--- config.mk ---
export PLATFORM = ihp-sg13g2
export DESIGN_NAME = weighted_rr_fifo_mux
export DESIGN_NICKNAME = d
export VERILOG_FILES = /design/src/rtl/weighted_rr_fifo_mux.sv
export SDC_FILE = /design/constraint.sdc
export NUM_CORES = 1
export LEC_CHECK = 0
export BUFFER_PORTS_ARGS = -buffer_cell sg13g2_buf_4
export CORE_UTILIZATION = 50
export DETAILED_ROUTE_END_ITERATION = 10
export PLACE_DENSITY = 0.7
export SETUP_SLACK_MARGIN = 0.15
export SLEW_MARGIN = 20
export SYNTH_ARGS = -nofsm -noshare
export SYNTH_HDL_FRONTEND = slang
export SYNTH_SLANG_ARGS = --single-unit
--- constraint.sdc ---
create_clock -name i_clk -period 2.8 [get_ports i_clk]
set_clock_uncertainty 0.1 [all_clocks]
set_input_delay 0 -clock i_clk [delete_from_list [all_inputs] [get_ports i_clk]]
set_output_delay 0 -clock i_clk [all_outputs]
set_load 0.02 [all_outputs]
--- src/rtl/weighted_rr_fifo_mux.sv ---
// N-client weighted round-robin aggregator: per-client input FIFOs drained by a
// credit-based WRR arbiter into a shared first-word-fall-through output FIFO.
module weighted_rr_fifo_mux #(
    parameter int CLIENTS      = 4,
    parameter int DATA_WIDTH   = 8,
    parameter int DEPTH        = 8,
    parameter int OUT_DEPTH    = 4,
    parameter int WEIGHT_WIDTH = 4
) (
    input  logic                                    i_clk,
    input  logic                                    i_rst_n,
    input  logic [CLIENTS-1:0]                      i_wr_valid,
    output logic [CLIENTS-1:0]                      o_wr_ready,
    input  logic [CLIENTS*DATA_WIDTH-1:0]           i_wr_data,
    input  logic [CLIENTS*WEIGHT_WIDTH-1:0]         i_weights,
    input  logic                                    i_block_arb,
    output logic                                    o_rd_valid,
    input  logic                                    i_rd_ready,
    output logic [DATA_WIDTH-1:0]                   o_rd_data,
    output logic [$clog2(CLIENTS)-1:0]              o_rd_id,
    output logic [CLIENTS*($clog2(DEPTH)+1)-1:0]    o_count
);
    localparam int AW  = $clog2(DEPTH);
    localparam int CW  = AW + 1;
    localparam int OAW = $clog2(OUT_DEPTH);
    localparam int OCW = OAW + 1;
    localparam int IDW = $clog2(CLIENTS);
    localparam int OW  = IDW + DATA_WIDTH;
    localparam logic [CW-1:0]  FULL_CNT     = CW'(DEPTH);
    localparam logic [OCW-1:0] OUT_FULL_CNT = OCW'(OUT_DEPTH);
    localparam logic [IDW-1:0] LAST_ID      = IDW'(CLIENTS - 1);
    localparam logic [IDW:0]   CLIENTS_EXT  = (IDW+1)'(CLIENTS);

    logic [DATA_WIDTH-1:0]   in_mem_r [CLIENTS][DEPTH];
    logic [AW-1:0]           in_wr_ptr_r [CLIENTS];
    logic [AW-1:0]           in_rd_ptr_r [CLIENTS];
    logic [CW-1:0]           count_r [CLIENTS];
    logic [CW-1:0]           count_nxt_s [CLIENTS];
    logic [WEIGHT_WIDTH-1:0] weight_s [CLIENTS];
    logic [CLIENTS-1:0]      wr_ready_r;
    logic [CLIENTS-1:0]      push_s;
    logic [CLIENTS-1:0]      pop_s;
    logic [CLIENTS-1:0]      eligible_s;

    logic [IDW-1:0]          ptr_r;
    logic [WEIGHT_WIDTH-1:0] credit_r;
    logic [IDW-1:0]          win_s;
    logic [IDW:0]            idx_s;
    logic                    found_s;
    logic                    grant_s;
    logic [WEIGHT_WIDTH-1:0] rem_s;
    logic [WEIGHT_WIDTH-1:0] credit_nxt_s;

    logic [OW-1:0]           out_mem_r [OUT_DEPTH];
    logic [OAW-1:0]          out_wr_ptr_r;
    logic [OAW-1:0]          out_rd_ptr_r;
    logic [OCW-1:0]          out_count_r;
    logic [OCW-1:0]          out_count_nxt_s;
    logic                    rd_valid_r;
    logic                    out_full_s;
    logic                    out_pop_s;

    // Weight unpacking and eligibility from registered occupancy
    always_comb begin
        for (int k = 0; k < CLIENTS; k++) begin
            weight_s[k]   = i_weights[k*WEIGHT_WIDTH +: WEIGHT_WIDTH];
            eligible_s[k] = (count_r[k] != '0) && (weight_s[k] != '0);
        end
    end

    // Rotating first-eligible search starting at the pointer
    always_comb begin
        win_s   = '0;
        found_s = 1'b0;
        idx_s   = '0;
        for (int i = 0; i < CLIENTS; i++) begin
            idx_s = {1'b0, ptr_r} + (IDW+1)'(i);
            if (idx_s >= CLIENTS_EXT) begin
                idx_s = idx_s - CLIENTS_EXT;
            end else begin
                idx_s = idx_s;
            end
            if (!found_s && eligible_s[idx_s[IDW-1:0]]) begin
                found_s = 1'b1;
                win_s   = idx_s[IDW-1:0];
            end else begin
                found_s = found_s;
            end
        end
    end

    // Grant qualification and the winner's remaining quantum
    always_comb begin
        out_full_s = (out_count_r == OUT_FULL_CNT);
        grant_s    = found_s && !i_block_arb && !out_full_s;
        if ((win_s == ptr_r) && (credit_r != '0)) begin
            rem_s = credit_r;
        end else begin
            rem_s = weight_s[win_s];
        end
        credit_nxt_s = rem_s - WEIGHT_WIDTH'(1'b1);
    end

    // Per-client push/pop qualifiers and next occupancy
    always_comb begin
        for (int k = 0; k < CLIENTS; k++) begin
            push_s[k] = i_wr_valid[k] && wr_ready_r[k];
            pop_s[k]  = grant_s && (win_s == IDW'(k));
            if (push_s[k] && !pop_s[k]) begin
                count_nxt_s[k] = count_r[k] + CW'(1'b1);
            end else if (pop_s[k] && !push_s[k]) begin
                count_nxt_s[k] = count_r[k] - CW'(1'b1);
            end else begin
                count_nxt_s[k] = count_r[k];
            end
        end
    end

    // Input FIFO pointers, occupancy and registered ready flags
    always_ff @(posedge i_clk or negedge i_rst_n) begin
        if (!i_rst_n) begin
            for (int k = 0; k < CLIENTS; k++) begin
                in_wr_ptr_r[k] <= '0;
                in_rd_ptr_r[k] <= '0;
                count_r[k]     <= '0;
                wr_ready_r[k]  <= 1'b1;
            end
        end else begin
            for (int k = 0; k < CLIENTS; k++) begin
                if (push_s[k]) begin
                    in_wr_ptr_r[k] <= in_wr_ptr_r[k] + AW'(1'b1);
                end
                if (pop_s[k]) begin
                    in_rd_ptr_r[k] <= in_rd_ptr_r[k] + AW'(1'b1);
                end
                count_r[k]    <= count_nxt_s[k];
                wr_ready_r[k] <= (count_nxt_s[k] != FULL_CNT);
            end
        end
    end

    // Input FIFO storage; stale contents are unreachable after reset
    always_ff @(posedge i_clk) begin
        for (int k = 0; k < CLIENTS; k++) begin
            if (push_s[k]) begin
                in_mem_r[k][in_wr_ptr_r[k]] <= i_wr_data[k*DATA_WIDTH +: DATA_WIDTH];
            end
        end
    end

    // Arbiter pointer and credit: keep the pointer while quantum remains
    always_ff @(posedge i_clk or negedge i_rst_n) begin
        if (!i_rst_n) begin
            ptr_r    <= '0;
            credit_r <= '0;
        end else if (grant_s) begin
            if (credit_nxt_s == '0) begin
                ptr_r    <= (win_s == LAST_ID) ? '0 : win_s + IDW'(1'b1);
                credit_r <= '0;
            end else begin
                ptr_r    <= win_s;
                credit_r <= credit_nxt_s;
            end
        end
    end

    // Output FIFO next occupancy
    always_comb begin
        out_pop_s = rd_valid_r && i_rd_ready;
        if (grant_s && !out_pop_s) begin
            out_count_nxt_s = out_count_r + OCW'(1'b1);
        end else if (out_pop_s && !grant_s) begin
            out_count_nxt_s = out_count_r - OCW'(1'b1);
        end else begin
            out_count_nxt_s = out_count_r;
        end
    end

    // Output FIFO pointers, occupancy and registered valid
    always_ff @(posedge i_clk or negedge i_rst_n) begin
        if (!i_rst_n) begin
            out_wr_ptr_r <= '0;
            out_rd_ptr_r <= '0;
            out_count_r  <= '0;
            rd_valid_r   <= 1'b0;
        end else begin
            if (grant_s) begin
                out_wr_ptr_r <= out_wr_ptr_r + OAW'(1'b1);
            end
            if (out_pop_s) begin
                out_rd_ptr_r <= out_rd_ptr_r + OAW'(1'b1);
            end
            out_count_r <= out_count_nxt_s;
            rd_valid_r  <= (out_count_nxt_s != '0);
        end
    end

    // Output storage is cleared so the head word reads zero out of reset
    always_ff @(posedge i_clk or negedge i_rst_n) begin
        if (!i_rst_n) begin
            for (int j = 0; j < OUT_DEPTH; j++) begin
                out_mem_r[j] <= '0;
            end
        end else if (grant_s) begin
            out_mem_r[out_wr_ptr_r] <= {win_s, in_mem_r[win_s][in_rd_ptr_r[win_s]]};
        end
    end

    // Occupancy bus packing
    always_comb begin
        for (int k = 0; k < CLIENTS; k++) begin
            o_count[k*CW +: CW] = count_r[k];
        end
    end

    assign o_wr_ready           = wr_ready_r;
    assign o_rd_valid           = rd_valid_r;
    assign {o_rd_id, o_rd_data} = out_mem_r[out_rd_ptr_r];

endmodule

# Word-level counts from Yosys, hierarchy flattened
# Memory sizes are Yosys's and may differ from the RTL's.
# Cells that the tools add are included.
[totals] ff_bits=98 mem_bits_rw=256 in_bits=56 out_inout_bits=31 mem_count=1
[classes] n_addsub=29 n_lt_le_gt_ge=21 n_eq_ne=9 n_mux=65 n_bitwise=8 reduce_logical=61
[mem_list] name="in_mem_r" words=4 word_bits=64 read_ports=1 rd_clocked_by_memory_dff=0 wr=4 line="34" source="logic [DATA_WIDTH-1:0] in_mem_r [CLIENTS][DEPTH];"
[ops] operator="64-bit two-way mux" n=4
[ops] operator="8-bit demux with 3-bit select" n=4
[ops] operator="4-bit two-way mux" n=12
[ops] operator="8-bit two-way mux" n=6
[ops] operator="40-bit bitwise mux" n=1
[ops] operator="4-bit nonzero test" n=9
[ops] operator="1-bit logical AND" n=34
[ops] operator="10-bit two-way mux" n=3
[ops] operator="3-bit by 1-bit adder with 3-bit output (second input constant)" n=9
[ops] operator="8-bit binary-select mux with 3-bit select" n=1
[ops] operator="10-bit binary-select mux with 2-bit select" n=1
[ops] operator="10-bit demux with 2-bit select" n=1
[ops] operator="4-bit >= comparator (second input constant)" n=5
[ops] operator="2-bit two-way mux" n=10
[ops] operator="3-bit inverter with 4-bit output" n=5
[ops] operator="4-bit by 1-bit subtractor with 4-bit output (second input constant)" n=5
[ops] operator="3-bit >= comparator (second input constant)" n=6
[ops] operator="4-bit by 1-bit adder with 4-bit output (second input constant)" n=4
[ops] operator="4-bit by 1-bit less-than comparator with 1-bit output (second input constant)" n=4
[ops] operator="4-bit inequality test (second input constant)" n=4
[ops] operator="1-bit logical NOT" n=15
[ops] operator="2-bit by 3-bit less-than comparator with 1-bit output (second input constant)" n=4
[ops] operator="1-bit two-way mux" n=12
[ops] operator="3-bit two-way mux" n=4
[ops] operator="18 further kinds" n=30

# Depth between registers and ports, before layout
# Gate-level depths: netlist of run 1.
[depth] ltp_word=23 depth_mapped=14 depth_no_buf=9

# Worst setup path before layout of run 1
# OpenSTA, ideal clock, no wires.
[synth_timing] path_kind="flip-flop to flip-flop" from="register count_r (netlist bit o_count[8])" to="register ptr_r[1]" setup_ns=0.126 arrival_time_ns=1.949 required_ns=2.574 path_slack_ns=0.625 path_stages_with_launch=15 n_path_buf=5 synth_period_minus_slack_ns=2.175 path_cell_list="dfrbpq_1 buf_4 or4_1 and2_1 buf_4 a221oi_1 nand2b_1 buf_4 buf_8 buf_2 mux4_1 mux2_1 nor4_2 xnor2_1 o21ai_1"
[synth_between] elab_chain_len=22 word_cells_on_any_way=39 classes_between="2 x add/sub; 2 x eq/ne; 22 x mux; 1 x bitwise; 12 x reduce/logical"
[synth_rtl] item="from (decl)" line="37" source="logic [CW-1:0] count_r [CLIENTS];"
[synth_rtl] item="from (signal, indexed assignment)" line="136" source="count_r[k] <= count_nxt_s[k];"
[synth_rtl] item="4-bit nonzero test *" line="67" source="eligible_s[k] = (count_r[k] != '0) && (weight_s[k] != '0);"
[synth_rtl] item="1-bit logical AND *" line="67"
[synth_rtl] item="1-bit binary-select mux with 2-bit select" line="83" source="if (!found_s && eligible_s[idx_s[IDW-1:0]]) begin"
[synth_rtl] item="1-bit two-way mux (not written as such)" line="83"
[synth_rtl] item="1-bit two-way mux" line="83"
[synth_rtl] item="1-bit logical NOT" line="83"
[synth_rtl] item="1-bit logical AND" line="83"
[synth_rtl] item="1-bit two-way mux" line="83"
[synth_rtl] item="[... 5 more ...]"
[synth_rtl] item="2-bit two-way mux" line="83"
[synth_rtl] item="2-bit inverter with 3-bit output (not written as such)" line="99" source="rem_s = weight_s[win_s];"
[synth_rtl] item="4-bit binary-select mux with 2-bit select" line="99"
[synth_rtl] item="4-bit two-way mux (not written as such) (2 in series)" line="99"
[synth_rtl] item="4-bit two-way mux" line="96" source="if ((win_s == ptr_r) && (credit_r != '0)) begin"
[synth_rtl] item="4-bit by 1-bit subtractor with 4-bit output" line="101" source="credit_nxt_s = rem_s - WEIGHT_WIDTH'(1'b1);"
[synth_rtl] item="4-bit logical NOT" line="157" source="if (credit_nxt_s == '0) begin"
[synth_rtl] item="2-bit two-way mux" line="157"
[synth_rtl] item="to (signal assigned)" line="158" source="ptr_r <= (win_s == LAST_ID) ? '0 : win_s + IDW'(1'b1);"
[synth_rtl] item="to (signal assigned)" line="161" source="ptr_r <= win_s;"
[synth_rtl] item="to (decl)" line="45" source="logic [IDW-1:0] ptr_r;"
# Mark *: on every way between the ends. The rest lies on a longest branch, timed or not. The select of a mux whose other input is x is not followed.
# A chain may end at the register's enable or synchronous reset.

# Final worst setup path of run 1
[layout_timing] from="register count_r (netlist bit o_count[5])" to="register out_mem_r[16] in the netlist's numbering"
[layout_between] elab_chain_len=23 word_cells_on_any_way=36 classes_between="23 x mux; 2 x bitwise; 10 x reduce/logical; 1 x memory"
[layout_rtl] item="4-bit nonzero test *" line="67"
[layout_rtl] item="1-bit logical AND *" line="67"
[layout_rtl] item="1-bit binary-select mux with 2-bit select" line="83"
[layout_rtl] item="1-bit two-way mux (not written as such)" line="83"
[layout_rtl] item="1-bit two-way mux" line="83"
[layout_rtl] item="1-bit logical NOT" line="83"
[layout_rtl] item="1-bit logical AND" line="83"
[layout_rtl] item="1-bit two-way mux" line="83"
[layout_rtl] item="[... 5 more ...]"
[layout_rtl] item="2-bit two-way mux" line="83"
[layout_rtl] item="2-bit inverter with 3-bit output (not written as such)" line="205" source="out_mem_r[out_wr_ptr_r] <= {win_s, in_mem_r[win_s][in_rd_ptr_r[win_s]]};"
[layout_rtl] item="3-bit binary-select mux with 2-bit select" line="205"
[layout_rtl] item="3-bit two-way mux (not written as such) (2 in series)" line="205"
[layout_rtl] item="3-bit inverter with 4-bit output (not written as such)" line="205"
[layout_rtl] item="8-bit binary-select mux with 3-bit select" line="205"
[layout_rtl] item="8-bit two-way mux (not written as such) (2 in series)" line="205"
[layout_rtl] item="40-bit bitwise mux" line="205"
[layout_rtl] item="to (signal, indexed assignment)" line="205"
[layout_rtl] item="to (decl)" line="54" source="logic [OW-1:0] out_mem_r [OUT_DEPTH];"
# Marked as above.

==> qor.yml, run 1 <==
status: "finished, final reports clean"
cp.required_ns: 2.88
cts_tree: "built"
clock_tree.root_cell: "buf_8"
total_power_w: 0.0244
rsz0062_at_grt: "false"
drt-wirelength-per-cell_um: 36.7
cp_cell_sequence: "or4_1 > a221oi_1 > a221oi_1 > nor2b_2 > buf_8 > mux4_1 > buf_2 > buf_2 > buf_4 > mux2_1 > or2_1 > nand4_1 > buf_1 > o21ai_1"
grt_use_total_pct: 10.2
grt_max_degree: 9
clock_path_buffers: 3
syn_area_um2: 31300
slowest_stage: "mux4_1"
cp_top_family: "buffers and inverters"
fin_setup_tns_ns: 0
io_pins: 87
regArea_um2: 17300
gr-total-overflow: 0
cp_max_fo: 7
die_w_um: 285
drtAntennaViolNets: 0
syn-instance-count: 1313
synthTopCellsByArea: "dfrbpq_1 (55%), mux2_1 (17%), mux4_1 (10%)"
yosysWarnings: 1
die_y_um: 285
synth-seq-cells: 354
synth_top_area_cell: "dfrbpq_1"
multiInputGateArea_um2: 12600
drv_cap: 0
synth_cell_types: 36
critPathBufInv: 5
fmax_ghz: 0.394
min_path_type: "input port to register"
nWellTaps: 0
wirelength_um: 63600
place.port_buffers: 86
grt_pass1_vias: 11700
grt_pass1_wl_um: 92900
period_share_pct: 90.5
drive_above_1_share_pct: 10.8
final_cell_mix: "dfrbpq_1 (352), mux2_1 (293), tiehi (256), buf_4 (97), buf_1 (88)"
place_congestion: 0.480
hpwlAfterDp_um: 44800
drc: 0
clock_sinks: 354
clk_pin_slew_ns: 0.03
antenna_found_initial: 0
detailedRoute.firstIterationViolations: 580
rows: 65
antenna-diode-count: 0
cts_max_level: 3
core-area_um2: 61300
nFillCells: 2906
cellPowerDensity_nw_per_um2: 654
drv_slew: 0
p_leak_nw: 1790
worst_pin_slew_ns: 0.704
initial_utilization_pct: 51.0
synth_top_area_share_pct: 55.5
numCtsBuffers: 54
ir_drop_mv: 6.62
via_per_inst: 6.38
max_stage_delay_ns: 0.30
finalCriticalPeriod_ns: 2.54
final_hold_viol_count: 0
max-slew-margin-rel_pct: 71.9
worst_ep_arrival_time_ns: 2.62
syn_avg_cell_area_um2: 23.8
nNetsFinal: 1787
drv_fanout: 0
clock_latency_ns: 0.32
crit_type: "register to register"
endpoint_kind: "register"
setup_ws_ns: 0.265
crit_path_start_kind: "register"
firstDrtPassIters: 5
place_ws_ns: -0.0246
yosysSeqAreaShare_pct: 55.5
area_growth_pct: 19.2
vias: 11100
setup_viol: 0
die_area_um2: 81300
layout_commonest_cell: "dfrbpq_1"
## worst paths after layout
check | start | end | slack [ns] | cells past startpoint
worst max-delay path | o_count[5]$_DFF_PN0_ | out_mem_r[16]$_DFFE_PN0P_ | 0.26 | 14
worst min-delay path | i_weights[13] | credit_r[2]$_DFFE_PN0P_ | 0.08 | 5
worst max register to register | o_count[5]$_DFF_PN0_ | out_mem_r[16]$_DFFE_PN0P_ | 0.26 | 14
worst min register to register | out_mem_r[22]$_DFFE_PN0P_ | out_mem_r[22]$_DFFE_PN0P_ | 0.18 | 2
max in group asynchronous | i_rst_n | out_mem_r[35]$_DFFE_PN0P_ | 1.53 | 6
min in group asynchronous | i_rst_n | in_wr_ptr_r[9]$_DFFE_PN0P_ | 0.17 | 2
## routing by layer
metal | GRT usage (%) | wire length (um) | vias to the layer above
Metal1 | - | - | 5637
Metal2 | 24.3 | 32600 | 5165
Metal3 | 16.5 | 28400 | 253
Metal4 | 0.797 | 2570 | 4
Metal5 | 0 | 6 | -
## worst reg2reg max path, delay by kind of cell (launching register included)
| kind | cells | stage delay (ns) |
|---|---|---|
| buffers and inverters | 5 | 0.61 |
| multiplexers | 2 | 0.43 |
| AND/OR/NAND/NOR | 4 | 0.50 |
| AO/OA/AOI/OAI | 3 | 0.52 |
| flip-flops | 1 | 0.22 |
## cell type report
cell class,instances,share of cell area [%]
Sequential cell,354,46.5
Tie cell,256,4.98
Inverter,25,0.365
Multi-Input combinational cell,793,33.8
Timing Repair Buffer,247,7.83
Clock buffer,58,6.53
## through the flow
stage          std cells  instance area, um2  utilization, %  hold WS (ns)
6_report            1733               37300            60.8        0.0774
5_1_grt             1733               37300            60.8        0.0528
4_1_cts             1725               37200            60.6        0.0499
3_5_place_dp        1621               34000            55.4         0.111
3_3_place_gp        1621               34000            55.4         0.104
2_1_floorplan       1568               33100               -      -0.00299
## state kept, by name, indices dropped and copies added (netlist names)
| register | flops |
|---|---|
| in_wr_ptr_r | 12 |
| out_count_r | 3 |
| out_mem_r | 40 |
| ptr_r | 2 |
| out_wr_ptr_r | 2 |
| out_rd_ptr_r | 2 |
| o_rd_valid | 1 |
| in_rd_ptr_r | 12 |
| o_count | 16 |
| o_wr_ready | 4 |
| credit_r | 4 |
| in_mem_r | 256 |
## where the power goes
group / switching [W] / total (W) / internal, W
Combinational: 0.00382 / 0.00875 / 0.00493
Clock: 0.00148 / 0.00425 / 0.00276
Sequential: 0.00106 / 0.0114 / 0.0103
## kinds of logic (layout without fill, tap and decap cells)
family | Yosys count | count (layout) | synth area share [%]
muxes | 376 | 376 | 27.1
DFF | 354 | 354 | 55.5
and+or+nand+nor | 283 | 283 | 8.15
buffers and inverters | 165 | 330 | 4.30
AOI/OAI and AO/OA | 81 | 81 | 2.50
xor gates and xnor gates | 53 | 53 | 2.46
other | 1 | 256 | 0.0232
## synth_stat cells, drive strengths merged
master / count
nand2b: 22
xor2: 9
inv: 25
nand3: 30
nand3b: 1
and4: 3
o21ai: 55
a22oi: 4
and3: 1
mux2: 293
or3: 2
nand4: 14
dfrbpq: 354
xnor2: 44
tiehi: 1
or4: 9
and2: 4
nor2: 33
nor3: 25
nor4: 21
a21oi: 14
mux4: 83
nor2b: 7
a221oi: 6
or2: 30
buf: 140
a21o: 2
nand2: 81
## repair_timing
item	4_1_cts	5_1_grt
pin swaps	1	7
setup buffers	5	8
hold endpoints to repair	284	0
endpoints found under the setup margin	28	36
hold buffers	41	0
resized for setup	4	9
No activity file was read; power rests on OpenSTA's default activity.
==> run 2, diff against run 1 <==
--- a/config.mk
+++ b/config.mk
@@ -6,9 +6,8 @@
 export NUM_CORES = 1
 export LEC_CHECK = 0
 export BUFFER_PORTS_ARGS = -buffer_cell sg13g2_buf_4
-export CORE_UTILIZATION = 50
+export CORE_UTILIZATION = 42
 export DETAILED_ROUTE_END_ITERATION = 10
-export PLACE_DENSITY = 0.7
 export SETUP_SLACK_MARGIN = 0.15
 export SLEW_MARGIN = 20
 export SYNTH_ARGS = -nofsm -noshare
==> constraint.sdc (replaced) <==
create_clock -name i_clk -period 2.8 [get_ports i_clk]
set_clock_uncertainty 0.1 [all_clocks]
set_input_delay 0.42 -clock i_clk [delete_from_list [all_inputs] [get_ports i_clk]]
set_output_delay 0.42 -clock i_clk [all_outputs]
set_load 0.02 [all_outputs]
==> run 2 against run 1 <==
  * Die area up 17%
  * Highest routed layer is now Metal4
  * Sequential cell count unchanged
  * Cell area down 1.2%
  * Worst hold slack better by 0.10 ns
  * Fmax up 2.6%
  * Global-route usage down 1.4 points
  * Sequential share of layout area up 0.59 points
  * Total power up 0.17%
  * Final cell count down 1.5%
  * Routed wire length up 1.6%
  * Combinational power about the same
  * Utilization down 10 points
==> qor.yml, run 2 (same netlist as run 1, synthesis figures left out) <==
status: "finished, final reports clean"
gr-total-overflow: 0
drc: 0
period_share_pct: 88.2
wirelength_um: 64600
clock_tree.root_cell: "buf_8"
drv_slew: 0
drv_fanout: 0
grt_pass1_wl_um: 93600
initial_utilization_pct: 42.8
die_y_um: 308
largest_reg_flops: 256
fin_setup_tns_ns: 0
clock_latency_ns: 0.33
nWellTaps: 0
cp.required_ns: 2.89
detailedRoute.firstIterationViolations: 638
routed-wl-metal4_um: 1490
drive_above_1_share_pct: 11.4
drv_cap: 0
cp_max_fo: 8
area_growth_pct: 17.8
worst_ep_arrival_time_ns: 2.56
layout_commonest_cell: "dfrbpq_1"
crit_type: "register to register"
firstDrtPassIters: 5
numCtsBuffers: 54
final_util_pct: 50.4
max-slew-margin-rel_pct: 76.1
rows: 71
grt_use_total_pct: 8.82
drt-wirelength-per-cell_um: 37.9
place_congestion: 0.479
endpoint_kind: "register"
rsz0062_at_grt: "false"
antenna_found_initial: 0
cellPowerDensity_nw_per_um2: 664
die_area_um2: 94800
clock_path_buffers: 3
via_per_inst: 6.39
drtAntennaViolNets: 0
antenna-diode-count: 0
vias: 10900
final_hold_viol_count: 0
core-area_um2: 73000
die_w_um: 308
cts_max_level: 3
hpwlAfterDp_um: 45200
wl_metal2_um: 33000
crit_path_start_kind: "register"
place.port_buffers: 86
fmax_ghz: 0.405
finalCriticalPeriod_ns: 2.47
min_path_type: "register to register"
ir_drop_mv: 11.4
grt_pass1_vias: 11500
final_cell_mix: "dfrbpq_1 (349), mux2_1 (293), tiehi (256), buf_1 (101), buf_4 (94)"
cts_tree: "built"
clk_pin_slew_ns: 0.03
worst_pin_slew_ns: 0.599
wl_metal3_um: 30100
setup_viol: 0
grt_max_degree: 9
clock_sinks: 354
nNetsFinal: 1761
io_pins: 87
p_leak_nw: 2540
[run 2: area by class of cell]
cell class	count	area [um2]
clock buffer	58	2430
fill	3847	36200
inverter	25	136
multi-input combinational	793	12600
sequential	354	17400
tie	256	1860
timing repair buffer	221	2430
[run 2: final timing paths]
| check | start | endpoint | slack (ns) | depth (start not counted) |
|---|---|---|---|---|
| hold reg to reg | out_mem_r[19]$_DFFE_PN0P_ | out_mem_r[19]$_DFFE_PN0P_ | 0.18 | 2 |
| min in group asynchronous | i_rst_n | credit_r[0]$_DFFE_PN0P_ | 0.20 | 1 |
| hold / removal | out_mem_r[19]$_DFFE_PN0P_ | out_mem_r[19]$_DFFE_PN0P_ | 0.18 | 2 |
| setup / recovery | o_count[5]$_DFF_PN0_ | out_mem_r[14]$_DFFE_PN0P_ | 0.33 | 12 |
| setup reg to reg | o_count[5]$_DFF_PN0_ | out_mem_r[14]$_DFFE_PN0P_ | 0.33 | 12 |
| max in group asynchronous | i_rst_n | in_wr_ptr_r[8]$_DFFE_PN0P_ | 1.63 | 4 |
[run 2: critical path, stage by stage, from the launching register on]
cell and delay, ns:
dfrbpq_2 0.21, or4_1 0.27, a221oi_1 0.20, a221oi_1 0.14, nor2b_2 0.13, buf_8 0.13, buf_2 0.14, mux2_1 0.18
buf_2 0.18, nand3_1 0.08, nand4_1 0.29, buf_2 0.17, o21ai_1 0.09
[run 2: report_power, final]
group          total (W)  switching [W]  internal (W)
combinational    0.00877        0.00383       0.00494
clock            0.00424        0.00147       0.00276
sequential        0.0114        0.00109        0.0103
[run 2: per-stage QoR]
stage / instance area [um2] / cells / power (W) / hold slack (ns) / worst slack (ns)
floorplan: 33100 / 1568 / 0.0175 / 0.162 / 0.514
global placement: 34300 / 1642 / 0.0200 / 0.172 / -0.00724
detailed placement: 34300 / 1642 / 0.0201 / 0.177 / -0.0462
CTS: 36700 / 1700 / 0.0244 / 0.161 / 0.163
global route: 36800 / 1707 / 0.0255 / 0.157 / 0.138
finish: 36800 / 1707 / 0.0244 / 0.182 / 0.329
[run 2: per-layer routing]
metal / vias up / share of wire [%] / track usage [%]
Metal5: - / 0 / 0
Metal4: 0 / 2.3 / 0.273
Metal3: 193 / 47 / 14.9
Metal2: 5128 / 51 / 20.7
Metal1: 5592 / - / -
[run 2: timing repair]
| action | 4_1_cts | 5_1_grt |
|---|---|---|
| endpoints found under the hold margin | 0 | 0 |
| hold buffers | 0 | 0 |
| setup endpoints to repair | 4 | 25 |
| setup buffers | 0 | 7 |
| pin swaps | 1 | 9 |
| resized for setup | 2 | 19 |
==> run 3, diff against run 2 <==
--- a/config.mk
+++ b/config.mk
@@ -7,6 +7,7 @@
 export LEC_CHECK = 0
 export BUFFER_PORTS_ARGS = -buffer_cell sg13g2_buf_4
 export CORE_UTILIZATION = 42
+export CTS_BUF_LIST = sg13g2_buf_4 sg13g2_buf_8
 export DETAILED_ROUTE_END_ITERATION = 10
 export SETUP_SLACK_MARGIN = 0.15
 export SLEW_MARGIN = 20
==> run 3 against run 2 <==
  * Utilization fell by 1.5 points
  * Combinational power barely moved
  * Global-route usage barely moved
  * Critical path depth rose by 1
  * Clock power fell by 34%
  * First-iteration DRC count fell by 7.8%
  * Final cell count did not move
  * Cell area fell by 2.9%
  * Worst setup slack improved by 0.0012 ns
  * Largest power group unchanged
  * Non-clock buffer count did not move
  * Clock-buffer cell count fell by 1
==> qor.yml, run 3 (same netlist as run 1, synthesis figures left out) <==
status: "finished, final reports clean"
p_sw_w: 0.00619
die_area_um2: 94800
crit_path_start_kind: "register"
drtAntennaViolNets: 0
initial_utilization_pct: 42.8
finalCriticalPeriod_ns: 2.47
cellPowerDensity_nw_per_um2: 642
drv_fanout: 0
cp-startpoint: "o_count[7]$_DFF_PN0_"
hpwlAfterDp_um: 45200
seqPwrFrac_pct: 49.7
routed-wl-metal4_um: 1230
drt-wirelength-per-cell_um: 37.9
min_path_type: "register to register"
max-slew-margin-rel_pct: 76.1
cp_cell_sequence: "or4_1 > a221oi_1 > a221oi_1 > nor2b_2 > buf_8 > buf_2 > buf_1 > mux4_1 > mux2_1 > or2_1 > nand4_1 > buf_4 > o21ai_1"
crit_type: "register to register"
r2r-start: "o_count[7]$_DFF_PN0_"
setup_viol: 0
clock_latency_ns: 0.30
largest_reg_flops: 256
drc: 0
worst_ep_arrival_time_ns: 2.54
place_inst: 1642
total_power_w: 0.0230
nNetsFinal: 1761
io_pins: 87
design_area_um2: 35700
drv_slew: 0
grt_pass1_wl_um: 93500
place.port_buffers: 86
antenna-diode-count: 0
layout_commonest_cell: "dfrbpq_1"
firstDrtPassIters: 4
slowest_stage: "or4_1"
wl_metal3_um: 30200
place_congestion: 0.479
area_growth_pct: 14.3
final_cells: 1707
ir_drop_mv: 10.4
vias: 10900
hold_path_startpoint: "out_mem_r[12]$_DFFE_PN0P_"
clock_path_buffers: 3
cp_max_fo: 8
cts_max_level: 3
fmax_ghz: 0.405
numCtsBuffers: 54
grt_use_total_pct: 8.83
timing.hold.ws_ns: 0.183
max_stage_delay_ns: 0.29
critPathMostFrequentCell: "a221oi_1"
power_frac_comb_pct: 38.2
worst_pin_slew_ns: 0.598
antenna_found_initial: 0
endpoint_kind: "register"
r2r_cells: 13
hold_end: "out_mem_r[12]$_DFFE_PN0P_"
grt_max_degree: 9
r2r_end: "out_mem_r[20]$_DFFE_PN0P_"
p_leak_nw: 2570
cts_tree: "built"
die_w_um: 308
final_cell_mix: "dfrbpq_1 (350), mux2_1 (293), tiehi (256), buf_1 (101), buf_4 (95)"
sw_frac_of_total_pct: 27.0
die_y_um: 308
gr-total-overflow: 0
nFillCells: 3941
final_hold_viol_count: 0
clk_pin_slew_ns: 0.03
min_path_cells: 2
drv_cap: 0
via_per_inst: 6.40
grt_pass1_vias: 11500
final_util_pct: 48.9
wl_metal2_um: 33300
r2r_slack_ns: 0.33
core-area_um2: 73000
cp.required_ns: 2.87
nWellTaps: 0
p_clk_share_pct: 12.1
clock_sinks: 354
rows: 71
place_area_um2: 34300
p_int_w: 0.0168
period_share_pct: 88.2
rsz0062_at_grt: "false"
wirelength_um: 64700
clock_tree.root_cell: "buf_8"
detailedRoute.firstIterationViolations: 588
drive_above_1_share_pct: 11.4
run 3: how the worst max path moves through the flow:
stage | end | slack, ns | cells past startpoint
4_1_cts | out_mem_r[24]$_DFFE_PN0P_ | 0.15 | 13
2_1_floorplan | ptr_r[1]$_DFFE_PN0P_ | 0.51 | 13
5_1_grt | out_mem_r[24]$_DFFE_PN0P_ | 0.14 | 12
6_report | out_mem_r[20]$_DFFE_PN0P_ | 0.33 | 13
3_5_place_dp | out_mem_r[24]$_DFFE_PN0P_ | -0.05 | 14
3_3_place_gp | out_mem_r[4]$_DFFE_PN0P_ | -0.007 | 14
run 3: layout make-up:
class,instances,area (um2),area share [%]
clock buffers,57,1340,3.76
flip-flops and latches,354,17300,48.5
clock inverters,1,18.1,0.0508
multi-input cells,793,12600,35.3
inverters,25,136,0.381
tie cells,256,1860,5.20
repair buffers,221,2430,6.79
run 3: what timing repair did:
action	CTS	global route
endpoints found under the setup margin	4	25
hold buffers	0	0
resized for setup	2	17
setup buffers	0	7
pin swaps	0	9
run 3: routing by layer:
metal   global-route usage, %  up-vias  part of all wire [%]
Metal2                   20.7     5164                    51
Metal4                  0.215        2                   1.9
Metal3                   14.9      161                    47
Metal5                      0        -                     0
Metal1                      -     5591                     -
run 3: metrics by stage:
step / setup WS, ns / TNS [ns]
final: 0.330 / 0
after global routing: 0.139 / 0
after CTS: 0.151 / 0
after detailed placement: -0.0462 / -0.136
after global placement: -0.00724 / -0.0165
after floorplan: 0.514 / 0
run 3: worst max-delay path: cells and delay by family, from the launching register on:
family	cells	cell delay [ns]
buf+inv	4	0.66
compound gates	3	0.41
simple gates	4	0.57
flops	1	0.21
mux	2	0.38
run 3: power by group through the flow:
stage / Sequential [W] / Combinational, W / Clock (W)
after floorplan: 0.0110 / 0.00651 / 0
after global placement: 0.0114 / 0.00855 / 0
after detailed placement: 0.0115 / 0.00864 / 0
after CTS: 0.0114 / 0.00869 / 0.00280
after global routing: 0.0116 / 0.00944 / 0.00298
final: 0.0114 / 0.00876 / 0.00278
